==> src/rtl/lucas_lehmer_engine.sv <==
// Lucas-Lehmer primality engine for Mersenne numbers 2^p-1 with a runtime exponent.
// Radix-2^R shift-add squarer, fold-based Mersenne reduction, abort and cycle reporting.
module lucas_lehmer_engine #(
    parameter int unsigned PMAX  = 31,
    parameter int unsigned R     = 1,
    parameter int unsigned EXP_W = 8,
    parameter int unsigned CYC_W = 16
) (
    input  logic             clk,
    input  logic             rst,
    input  logic             start,
    input  logic             abort,
    input  logic [EXP_W-1:0] exponent,
    output logic             busy,
    output logic             done,
    output logic             is_prime,
    output logic             err,
    output logic [PMAX-1:0]  residue,
    output logic [CYC_W-1:0] cycles
);

    // ceil(pmax / r) by repeated addition, keeping the design divider-free
    function automatic int unsigned calc_ndig(input int unsigned pmax, input int unsigned r);
        int unsigned n;
        n = 0;
        while (n * r < pmax) n++;
        return n;
    endfunction

    localparam int unsigned NDIG   = calc_ndig(PMAX, R);
    localparam int unsigned ACC_W  = 2 * PMAX;
    localparam int unsigned SPAD_W = NDIG * R;
    localparam int unsigned T_W    = PMAX + 1;
    localparam int unsigned K_W    = (NDIG > 1) ? $clog2(NDIG) : 1;

    typedef enum logic [2:0] {
        S_IDLE,
        S_MUL,
        S_RED,
        S_CHK,
        S_DONE
    } state_t;

    state_t             state_q, state_d;
    logic [EXP_W-1:0]   p_q, p_d;
    logic [PMAX-1:0]    s_q, s_d;
    logic [ACC_W-1:0]   acc_q, acc_d;
    logic [EXP_W-1:0]   cnt_q, cnt_d;
    logic [K_W-1:0]     k_q, k_d;
    logic               errf_q, errf_d;
    logic [CYC_W-1:0]   cyc_q, cyc_d;
    logic               busy_d, done_d, is_prime_d, err_d;
    logic [PMAX-1:0]    residue_d;
    logic [CYC_W-1:0]   cycles_d;

    logic [SPAD_W-1:0]  s_pad;
    logic [R-1:0]       digit;
    logic [31:0]        shamt;
    logic [ACC_W-1:0]   partial;
    logic [ACC_W-1:0]   mask_acc;
    logic [T_W-1:0]     mp, t, u0, u;
    logic [PMAX-1:0]    s_red;
    logic [CYC_W-1:0]   cyc_inc;
    logic               busy_state, bad_exp;

    // One radix-2^R partial product of s*s per MUL cycle
    assign s_pad   = SPAD_W'(s_q);
    assign shamt   = 32'(k_q) * 32'(R);
    assign digit   = R'(s_pad >> shamt);
    assign partial = (ACC_W'(s_q) * ACC_W'(digit)) << shamt;

    // Mersenne fold: 2^p == 1 mod M_p, so add the high half onto the low half twice
    assign mask_acc = (ACC_W'(1) << p_q) - ACC_W'(1);
    assign mp       = (T_W'(1) << p_q) - T_W'(1);
    assign t        = T_W'(PMAX'(acc_q & mask_acc)) + T_W'(PMAX'(acc_q >> p_q));
    assign u0       = (t & mp) + (t >> p_q);
    assign u        = (u0 == mp) ? '0 : u0;
    assign s_red    = (u >= T_W'(2)) ? PMAX'(u - T_W'(2)) : PMAX'(u + mp - T_W'(2));

    assign cyc_inc    = (cyc_q == '1) ? cyc_q : cyc_q + CYC_W'(1);
    assign busy_state = (state_q == S_MUL) || (state_q == S_RED) || (state_q == S_CHK);
    assign bad_exp    = (exponent < EXP_W'(2)) || (32'(exponent) > PMAX);

    always_ff @(posedge clk or posedge rst) begin
        if (rst) begin
            state_q  <= S_IDLE;
            p_q      <= '0;
            s_q      <= '0;
            acc_q    <= '0;
            cnt_q    <= '0;
            k_q      <= '0;
            errf_q   <= 1'b0;
            cyc_q    <= '0;
            busy     <= 1'b0;
            done     <= 1'b0;
            is_prime <= 1'b0;
            err      <= 1'b0;
            residue  <= '0;
            cycles   <= '0;
        end else begin
            state_q  <= state_d;
            p_q      <= p_d;
            s_q      <= s_d;
            acc_q    <= acc_d;
            cnt_q    <= cnt_d;
            k_q      <= k_d;
            errf_q   <= errf_d;
            cyc_q    <= cyc_d;
            busy     <= busy_d;
            done     <= done_d;
            is_prime <= is_prime_d;
            err      <= err_d;
            residue  <= residue_d;
            cycles   <= cycles_d;
        end
    end

    always_comb begin
        state_d    = state_q;
        p_d        = p_q;
        s_d        = s_q;
        acc_d      = acc_q;
        cnt_d      = cnt_q;
        k_d        = k_q;
        errf_d     = errf_q;
        cyc_d      = cyc_q;
        busy_d     = busy;
        done_d     = 1'b0;
        is_prime_d = is_prime;
        err_d      = err;
        residue_d  = residue;
        cycles_d   = cycles;

        case (state_q)
            S_IDLE: begin
                if (start) begin
                    p_d    = exponent;
                    acc_d  = '0;
                    k_d    = '0;
                    cyc_d  = '0;
                    busy_d = 1'b1;
                    // Trivial and out-of-range exponents spend a single busy cycle
                    if (bad_exp) begin
                        errf_d  = 1'b1;
                        s_d     = '0;
                        state_d = S_CHK;
                    end else if (exponent == EXP_W'(2)) begin
                        errf_d  = 1'b0;
                        s_d     = '0;
                        state_d = S_CHK;
                    end else begin
                        errf_d  = 1'b0;
                        s_d     = PMAX'(4);
                        cnt_d   = exponent - EXP_W'(2);
                        state_d = S_MUL;
                    end
                end
            end
            S_MUL: begin
                cyc_d = cyc_inc;
                acc_d = acc_q + partial;
                if (k_q == K_W'(NDIG - 1)) begin
                    k_d     = '0;
                    state_d = S_RED;
                end else begin
                    k_d = k_q + K_W'(1);
                end
            end
            S_RED: begin
                cyc_d   = cyc_inc;
                s_d     = s_red;
                cnt_d   = cnt_q - EXP_W'(1);
                acc_d   = '0;
                state_d = (cnt_q == EXP_W'(1)) ? S_CHK : S_MUL;
            end
            S_CHK: begin
                cyc_d      = cyc_inc;
                cycles_d   = cyc_inc;
                residue_d  = s_q;
                is_prime_d = (s_q == '0) && !errf_q;
                err_d      = errf_q;
                busy_d     = 1'b0;
                done_d     = 1'b1;
                state_d    = S_DONE;
            end
            S_DONE: begin
                state_d = S_IDLE;
            end
            default: begin
                state_d = S_IDLE;
            end
        endcase

        // Abort discards the running test and leaves the previous results visible
        if (abort && busy_state) begin
            state_d    = S_IDLE;
            busy_d     = 1'b0;
            done_d     = 1'b0;
            is_prime_d = is_prime;
            err_d      = err;
            residue_d  = residue;
            cycles_d   = cycles;
        end
    end

endmodule

==> config.mk <==
export PLATFORM = ihp-sg13g2
export DESIGN_NAME = lucas_lehmer_engine
export DESIGN_NICKNAME = d
export VERILOG_FILES = /design/src/rtl/lucas_lehmer_engine.sv
export SDC_FILE = /design/constraint.sdc
export NUM_CORES = 1
export LEC_CHECK = 0
export BUFFER_PORTS_ARGS = -buffer_cell sg13g2_buf_2
export CAP_MARGIN = 20
export CORE_UTILIZATION = 46
export DETAILED_ROUTE_END_ITERATION = 6
export PLACE_DENSITY = 0.7
export SETUP_SLACK_MARGIN = 0.05
export SKIP_CTS_REPAIR_TIMING = 1
export SYNTH_ARGS = -nofsm -noshare
export SYNTH_HDL_FRONTEND = slang
export SYNTH_SLANG_ARGS = --single-unit
export TNS_END_PERCENT = 1
==> constraint.sdc <==
create_clock -name clk -period 12.2 [get_ports clk]
set_clock_uncertainty 0.15 [all_clocks]
set_input_delay 1.83 -clock clk [delete_from_list [all_inputs] [get_ports clk]]
set_output_delay 1.83 -clock clk [all_outputs]
set_load 0.02 [all_outputs]
==> results of run 1 <==
sequential cells by signal, indices dropped and copies added, names as in the netlist, 3 cells and up:
signal / flops
state_q: 3
residue: 31
s_pad: 31
cycles: 16
k_q: 5
cyc_q: 16
cnt_q: 8
p_q: 8
acc_q: 62
per-stage QoR:
| stage | util | hold WS (ns) | instances |
|---|---|---|---|
| after floorplan | - | 0.122 | 4804 |
| after global placement | 0.439 | 0.127 | 4480 |
| after detailed placement | 0.439 | 0.134 | 4480 |
| after CTS | 0.457 | 0.139 | 4536 |
| after global routing | 0.457 | 0.161 | 4536 |
| final | 0.457 | 0.141 | 4536 |
layout make-up:
cell class | count | area share
Multi-Input combinational cell | 3706 | 0.724
Clock buffer | 49 | 0.0398
Inverter | 168 | 0.0165
Timing Repair Buffer | 421 | 0.0567
Sequential cell | 185 | 0.162
Clock inverter | 7 | 0.000681
metal layers:
metal	vias to the layer above	GRT usage	part of all wire
Metal5	-	0.00527	0.021
Metal2	16500	0.295	0.40
Metal1	16300	-	-
Metal3	2682	0.229	0.45
Metal4	285	0.0272	0.13
path summary, 6_finish.rpt:
kind / from / end / slack (ns)
max in group asynchronous: rst / s_pad[24]$_DFFE_PP0P_ / 8.45
min reg2reg: residue[29]$_DFFE_PP0P_ / residue[29]$_DFFE_PP0P_ / 0.14
max reg2reg: p_q[0]$_DFFE_PP0P_ / s_pad[30]$_DFFE_PP0P_ / 2.11
min: residue[29]$_DFFE_PP0P_ / residue[29]$_DFFE_PP0P_ / 0.14
min in group asynchronous: rst / acc_q[45]$_DFFE_PP0P_ / 1.74
max: p_q[0]$_DFFE_PP0P_ / s_pad[30]$_DFFE_PP0P_ / 2.11
layout by cell type, fill, tap and decap left out, drive strengths merged, types with 154 or more instances in the layout:
cell type,instances
nand2,514
buf,470
o21ai,441
nor2,404
a21oi,279
mux2,246
dfrbpq,185
nand3,182
inv,175
and2,174
a221oi,168
a22oi,154
cells by family after synthesis:
group,Yosys count
simple gates,1982
compound gates,1186
buf+inv,913
mux,320
xor+xnor,218
flops,185
critical path, delay by kind of cell, from the launching register on:
kind            cells  cell delay, ns
xor+xnor            4            1.04
flops               1            0.25
buf+inv             5            1.13
mux                 3            0.65
simple gates       15            2.54
compound gates     18            4.20
power groups by stage:
stage / Combinational [W] / Clock, W / Sequential, W
CTS: 0.00409 / 0.000824 / 0.00114
global route: 0.00450 / 0.000850 / 0.00116
detailed placement: 0.00406 / 0 / 0.00114
floorplan: 0.00334 / 0 / 0.00110
global placement: 0.00406 / 0 / 0.00114
finish: 0.00422 / 0.000823 / 0.00114
==> flow_metrics.env, run 1 <==
export IMPL_outcome="finished with violations"
export IMPL_violations="max-fanout violations"
export IMPL_synthMuxAreaShare=0.127
export IMPL_cp_slowest_cell="a221oi_1"
export IMPL_drive_gt1_frac=0.0355
export IMPL_gp_congestion=0.662
export IMPL_drtPass1Iterations=6
export IMPL_netlist_instances=4804
export IMPL_ios=63
export IMPL_multiInputGateArea_mm2=0.0405
export IMPL_syn_area_mm2=0.0572
export IMPL_yosysWarningCount=1
export IMPL_ys_ff_latch=185
export IMPL_wl_metal4_um=21400
export IMPL_grt_pass1_vias=33100
export IMPL_coreArea_mm2=0.122
export IMPL_path_class="flop to flop"
export IMPL_drtIter0Drc=3838
export IMPL_rows=92
export IMPL_final_cell_area_mm2=0.0559
export IMPL_clk_pin_slew_ns=0.02
export IMPL_clock_latency_ns=0.30
export IMPL_wl_metal3_um=74300
export IMPL_setup_ws_ns=2.11
export IMPL_finalSetupTns_ns=0
export IMPL_vias=35700
export IMPL_hold_depth=2
export IMPL_numCtsBuffers=49
export IMPL_start_util=0.467
export IMPL_antenna_found_initial=0
export IMPL_setup_viol=0
export IMPL_synth_xor_area_frac=0.0553
export IMPL_combinationalPowerShare=0.682
export IMPL_slew_viol_final=0
export IMPL_synthSimpleGateAreaFrac=0.307
export IMPL_seqCellArea_mm2=0.00906
export IMPL_power_leakage_nw=4380
export IMPL_cts_max_level=5
export IMPL_tapCellCount=0
export IMPL_ir_drop_mv=9.43
export IMPL_timing_critical_path_mode_cell="a221oi_1"
export IMPL_relSlewSlack=0.700
export IMPL_syn_mean_instance_area_um2=11.9
export IMPL_grt_pass1_wl_um=241000
export IMPL_cts_root_buffer="buf_16"
export IMPL_viasPerCell=7.87
export IMPL_worstSetupEndpointType="flop"
export IMPL_drcViolationCount=0
export IMPL_cts_sinks=185
export IMPL_timing_fmax_mhz=99.1
export IMPL_grt_use_total=0.137
export IMPL_internal_power_w=0.00322
export IMPL_chipWidth_um=388
export IMPL_synth_top_cell_by_area="dfrbpq_1"
export IMPL_synth_most_common_cell="buf_1"
export IMPL_worst_slew_pin_slew_ns=0.753
export IMPL_p_sw_frac=0.479
export IMPL_synth_compound_area_share=0.219
export IMPL_powerDensity_mw_per_mm2=111
export IMPL_netlist_area_leader_share=0.159
export IMPL_placed_area_mm2=0.0537
export IMPL_hold_path_class="flop to flop"
export IMPL_clockBufferDepth=3
export IMPL_ant_nets=0
export IMPL_drv_cap=0
export IMPL_synth_area_leaders="dfrbpq_1, mux2_1, o21ai_1"
export IMPL_hold_violations=0
export IMPL_io_buffers=62
export IMPL_worstRegToRegCells=45
export IMPL_rsz0062_at_grt="no"
export IMPL_cp_data_arrival_time_ns=10.11
export IMPL_power_frac_clock=0.133
export IMPL_dieHeight_um=388
export IMPL_dieArea_mm2=0.150
export IMPL_yosysUniqueCellTypes=41
export IMPL_wl_um=165000
export IMPL_syn_nets=4816
export IMPL_critPathMaxFanout=8
export IMPL_seq_area_frac_synth=0.159
export IMPL_period_share=0.827
export IMPL_fanout_violations=1
export IMPL_n_fill_cell=7619
export IMPL_antenna_cells=0
export IMPL_finalPower_w=0.00619
export IMPL_synth_comb_area_leader="simple AND/OR/NAND/NOR gates"
export IMPL_synth_top_cells_by_count="buf_1, nand2_1, o21ai_1"
export IMPL_setup_worst_path_start_class="flop"
export IMPL_overflow=0
export IMPL_hpwlAfterDp_um=136000
export IMPL_dp_slack_ns=2.50
export IMPL_p_sw_w=0.00297
export IMPL_wl_per_cell_um=36.3
export IMPL_post_route_min_period_ns=10.09
export IMPL_crit_required_ns=12.22
export IMPL_synth_ff_type="dfrbpq_1"
export IMPL_max_stage_delay_ns=0.50
export IMPL_grt_max_degree=17
export IMPL_seq_power_share=0.185
export IMPL_metal2Wirelength_um=65300
export IMPL_cts_tree="done"
export IMPL_syn_to_final_growth_pct=-2.21
export IMPL_fin_nets=4543
No activity file was read; power rests on OpenSTA's default activity.
==> run 2, diff against run 1 <==
==> constraint.sdc (replaced) <==
create_clock -name clk -period 10.1 [get_ports clk]
set_clock_uncertainty 0.15 [all_clocks]
set_input_delay 1.515 -clock clk [delete_from_list [all_inputs] [get_ports clk]]
set_output_delay 1.515 -clock clk [all_outputs]
set_load 0.02 [all_outputs]
==> flow_metrics.env, run 2 (synthesized netlist as in run 1, its figures left out) <==
export IMPL_dieArea_mm2=0.150
export IMPL_hold_depth=2
export IMPL_cts_max_level=5
export IMPL_wl_per_cell_um=36.2
export IMPL_coreArea_mm2=0.122
export IMPL_start_util=0.467
export IMPL_seq_power_share=0.184
export IMPL_ios=63
export IMPL_setup_ws_ns=0.546
export IMPL_clock_latency_ns=0.30
export IMPL_vias=35900
export IMPL_cp_data_arrival_time_ns=9.58
export IMPL_setup_worst_path_start_class="flop"
export IMPL_grt_pass1_vias=33200
export IMPL_r2r_end="s_pad[30]$_DFFE_PP0P_"
export IMPL_clk_pin_slew_ns=0.02
export IMPL_viasPerCell=7.84
export IMPL_finalSetupTns_ns=0
export IMPL_r2r_start="p_q[0]$_DFFE_PP0P_"
export IMPL_max_stage_delay_ns=0.40
export IMPL_overflow=0
export IMPL_drtPass1Iterations=7
export IMPL_rows=92
export IMPL_io_buffers=62
export IMPL_p_sw_frac=0.478
export IMPL_r2r_setup_slack_ns=0.55
export IMPL_cp_endpoint="s_pad[30]$_DFFE_PP0P_"
export IMPL_period_share=0.946
export IMPL_internal_power_w=0.00390
export IMPL_final_common_cell="nand2_1"
export IMPL_drtIter0Drc=3879
export IMPL_relSlewSlack=0.701
export IMPL_grt_pass1_wl_um=242000
export IMPL_mostFrequentLayoutCells="nand2_1, o21ai_1, buf_1"
export IMPL_gp_congestion=0.679
export IMPL_cts_tree="done"
export IMPL_worstHoldStart="residue[29]$_DFFE_PP0P_"
export IMPL_antenna_found_initial=1
export IMPL_grt_use_total=0.138
export IMPL_power_leakage_nw=4370
export IMPL_dp_slack_ns=0.526
export IMPL_utilization=0.460
export IMPL_timing_fmax_mhz=105
export IMPL_hold_violations=0
export IMPL_worstSetupEndpointType="flop"
export IMPL_cp_slowest_cell="a221oi_1"
export IMPL_final_cell_area_mm2=0.0563
export IMPL_wl_um=166000
export IMPL_path_class="flop to flop"
export IMPL_setup_viol=0
export IMPL_syn_to_final_growth_pct=-1.54
export IMPL_wl_metal4_um=22600
export IMPL_fin_nets=4590
export IMPL_rsz0062_at_grt="no"
export IMPL_tapCellCount=0
export IMPL_fin_hold_ws_ns=0.136
export IMPL_clockBufferDepth=3
export IMPL_hpwlAfterDp_um=137000
export IMPL_drive_gt1_frac=0.0371
export IMPL_ir_drop_mv=4.06
export IMPL_crit_required_ns=10.12
export IMPL_p_sw_w=0.00358
export IMPL_grt_max_degree=17
export IMPL_drv_cap=0
export IMPL_regMostFlops="acc_q"
export IMPL_cts_sinks=185
export IMPL_worstRegToRegCells=45
export IMPL_combinationalPowerShare=0.684
export IMPL_power_frac_clock=0.133
export IMPL_wl_metal3_um=74600
export IMPL_dieHeight_um=388
export IMPL_metal2Wirelength_um=65400
export IMPL_worst_slew_pin_slew_ns=0.749
export IMPL_setup_worst_path_start="p_q[0]$_DFFE_PP0P_"
export IMPL_cts_root_buffer="buf_16"
export IMPL_post_route_min_period_ns=9.55
export IMPL_numCtsBuffers=49
export IMPL_slew_viol_final=0
export IMPL_critPathMaxFanout=8
export IMPL_largest_register_ff_count=62
export IMPL_placed_area_mm2=0.0538
export IMPL_chipWidth_um=388
export IMPL_ant_nets=0
export IMPL_hold_path_class="flop to flop"
export IMPL_outcome="finished with violations"
export IMPL_violations="design-rule violations, max-fanout violations"
export IMPL_timing_critical_path_mode_cell="a221oi_1"
export IMPL_drcViolationCount=1
export IMPL_fanout_violations=1
export IMPL_powerDensity_mw_per_mm2=133
[run 2: critical path: cells and delay by family, from the launching register on]
kind,cells,cell delay (ns)
simple gates,21,3.79
compound gates,16,3.34
buf+inv,5,1.12
xor+xnor,2,0.54
flops,1,0.28
mux,1,0.21
[run 2: power groups by stage]
stage                     logic (W)  registers, W  clock network (W)
after global routing        0.00544       0.00139            0.00102
after CTS                   0.00495       0.00137           0.000991
after floorplan             0.00404       0.00133                  0
after detailed placement    0.00492       0.00138                  0
after global placement      0.00490       0.00137                  0
final                       0.00512       0.00137           0.000993
[run 2: final cells by class]
type | instances | area (um2)
inverter | 168 | 924
sequential | 185 | 9060
timing repair buffer | 468 | 3530
multi-input combinational | 3706 | 40500
fill | 7577 | 66100
clock inverter | 7 | 38.1
clock buffer | 49 | 2220
antenna | 1 | 5.44
[run 2: through the flow]
stage,cells,total power (W)
6_report,4584,0.00749
5_1_grt,4584,0.00785
4_1_cts,4549,0.00732
3_5_place_dp,4493,0.00629
3_3_place_gp,4493,0.00627
2_1_floorplan,4804,0.00537
[run 2: layer usage]
metal   global-route usage  part of all wire
Metal5             0.00580             0.020
Metal4              0.0282              0.14
Metal3               0.228              0.45
Metal2               0.297              0.39
[run 2: how the worst min path moves through the flow]
stage	endpoint	slack (ns)
after global routing	residue[29]$_DFFE_PP0P_	0.15
after floorplan	errf_q$_DFFE_PP0P_	0.12
after detailed placement	residue[29]$_DFFE_PP0P_	0.13
final	residue[29]$_DFFE_PP0P_	0.14
after global placement	residue[29]$_DFFE_PP0P_	0.13
after CTS	residue[29]$_DFFE_PP0P_	0.13
==> run 3, diff against run 2 <==
--- a/config.mk
+++ b/config.mk
@@ -5,6 +5,7 @@
 export SDC_FILE = /design/constraint.sdc
 export NUM_CORES = 1
 export LEC_CHECK = 0
+export ABC_AREA = 1
 export BUFFER_PORTS_ARGS = -buffer_cell sg13g2_buf_2
 export CAP_MARGIN = 20
 export CORE_UTILIZATION = 46
==> flow_metrics.env, run 3 <==
export IMPL_synth_most_common_cell="nand2_1"
export IMPL_mostFrequentLayoutCells="nand2_1, nand3_1, o21ai_1"
export IMPL_n_fill_cell=6250
export IMPL_wl_per_cell_um=27.0
export IMPL_cp_data_arrival_time_ns=9.36
export IMPL_gp_congestion=0.587
export IMPL_overflow=0
export IMPL_yosysUniqueCellTypes=39
export IMPL_rsz0062_at_grt="no"
export IMPL_synth_xor_area_frac=0.0245
export IMPL_cts_sinks=185
export IMPL_hold_path_class="flop to flop"
export IMPL_worst_slew_pin_slew_ns=0.432
export IMPL_io_buffers=62
export IMPL_cts_max_level=5
export IMPL_setup_viol=0
export IMPL_grt_pass1_vias=26400
export IMPL_grt_pass1_wl_um=174000
export IMPL_final_cell_area_mm2=0.0459
export IMPL_seq_area_frac_synth=0.199
export IMPL_hold_violations=0
export IMPL_syn_area_mm2=0.0456
export IMPL_yosysWarningCount=1
export IMPL_tapCellCount=0
export IMPL_finalSetupTns_ns=0
export IMPL_worstSetupEndpointType="flop"
export IMPL_path_class="flop to flop"
export IMPL_fin_nets=4319
export IMPL_period_share=0.926
export IMPL_regMostFlops="acc_q"
export IMPL_viasPerCell=6.56
export IMPL_synthSimpleGateAreaFrac=0.420
export IMPL_vias=28300
export IMPL_drtIter0Drc=2182
export IMPL_coreArea_mm2=0.0975
export IMPL_syn_to_final_growth_pct=0.605
export IMPL_violations="max-fanout violations"
export IMPL_rows=82
export IMPL_relSlewSlack=0.828
export IMPL_synth_top_cell_by_area="dfrbpq_1"
export IMPL_synth_ff_type="dfrbpq_1"
export IMPL_clock_latency_ns=0.30
export IMPL_drv_cap=0
export IMPL_post_route_min_period_ns=9.35
export IMPL_ant_nets=0
export IMPL_syn_mean_instance_area_um2=11.1
export IMPL_timing_fmax_mhz=107
export IMPL_fanout_violations=1
export IMPL_synth_top_cells_by_count="nand2_1, nand3_1, o21ai_1"
export IMPL_crit_required_ns=10.11
export IMPL_clockBufferDepth=3
export IMPL_antenna_found_initial=0
export IMPL_grt_max_degree=17
export IMPL_synth_comb_area_leader="simple AND/OR/NAND/NOR gates"
export IMPL_numCtsBuffers=49
export IMPL_drcViolationCount=0
export IMPL_netlist_instances=4122
export IMPL_synthMuxAreaShare=0.0179
export IMPL_clk_pin_slew_ns=0.02
export IMPL_chipWidth_um=350
export IMPL_cts_tree="done"
export IMPL_cts_root_buffer="buf_16"
export IMPL_cp_slowest_cell="dfrbpq_1"
export IMPL_drive_gt1_frac=0.0916
export IMPL_timing_critical_path_mode_cell="nand2_2"
export IMPL_ys_ff_latch=185
export IMPL_grt_use_total=0.120
export IMPL_ios=63
export IMPL_drtPass1Iterations=5
export IMPL_setup_worst_path_start_class="flop"
export IMPL_slew_viol_final=0
export IMPL_wl_um=116000
export IMPL_hpwlAfterDp_um=98600
export IMPL_dieArea_mm2=0.122
export IMPL_outcome="finished with violations"
export IMPL_placed_area_mm2=0.0434
export IMPL_critPathMaxFanout=8
export IMPL_start_util=0.468
export IMPL_synth_area_leaders="dfrbpq_1, nand2_1, nand3_1"
export IMPL_synth_compound_area_share=0.174
export IMPL_max_stage_delay_ns=0.25
export IMPL_dieHeight_um=350
export IMPL_final_common_cell="nand2_1"
export IMPL_netlist_area_leader_share=0.199
export IMPL_syn_nets=4134
export IMPL_antenna_cells=0
export IMPL_largest_register_ff_count=62
[run 3: cells by family (layout without fill, tap and decap cells)]
family	Yosys count	in the layout
simple gates	2290	2290
compound gates	838	838
buf+inv	687	877
flops	185	185
xor+xnor	77	77
mux	45	45
[run 3: area by class of cell]
cell class | count | area, um2 | share of cell area
clock buffers | 49 | 2220 | 0.0484
multi-input cells | 3250 | 29000 | 0.632
clock inverters | 7 | 38.1 | 0.000830
flip-flops and latches | 185 | 9070 | 0.198
repair buffers | 379 | 2920 | 0.0636
inverters | 442 | 2620 | 0.0570
[run 3: stage by stage]
step	hold slack [ns]	instances	util	setup slack, ns
after global routing	0.166	4312	0.471	0.0561
after detailed placement	0.133	4240	0.446	0.183
final	0.140	4312	0.471	0.747
after CTS	0.140	4296	0.469	0.157
after floorplan	0.118	4122	-	2.44
after global placement	0.132	4240	0.446	0.417
[run 3: layer usage]
metal   GRT usage  wire length (um)
Metal5   0.000756               495
Metal4     0.0118             10300
Metal2      0.266             50500
Metal3      0.208             55200
[run 3: path summary, 6_finish.rpt]
check                                     start                    end  slack [ns]  depth (start not counted)
max in group asynchronous                   rst  acc_q[23]$_DFFE_PP0P_        6.88                          8
hold / removal             cnt_q[4]$_DFFE_PP0P_   cnt_q[4]$_DFFE_PP0P_        0.14                          2
hold reg to reg            cnt_q[4]$_DFFE_PP0P_   cnt_q[4]$_DFFE_PP0P_        0.14                          2
min in group asynchronous                   rst       busy$_DFFE_PP0P_        1.42                          2
setup reg to reg             p_q[7]$_DFFE_PP0P_   s_pad[2]$_DFFE_PP0P_        0.75                        108
setup / recovery             p_q[7]$_DFFE_PP0P_   s_pad[2]$_DFFE_PP0P_        0.75                        108
[run 3: critical path, delay by kind of cell (launching register included)]
kind,cells,cell delay [ns]
simple gates,92,6.93
buf+inv,10,0.97
compound gates,5,0.71
flops,1,0.25
xor+xnor,1,0.19
Power of run 3 is not shown: default switching activity piles up to over one toggle a cycle in this logic, so the estimate is an artifact.
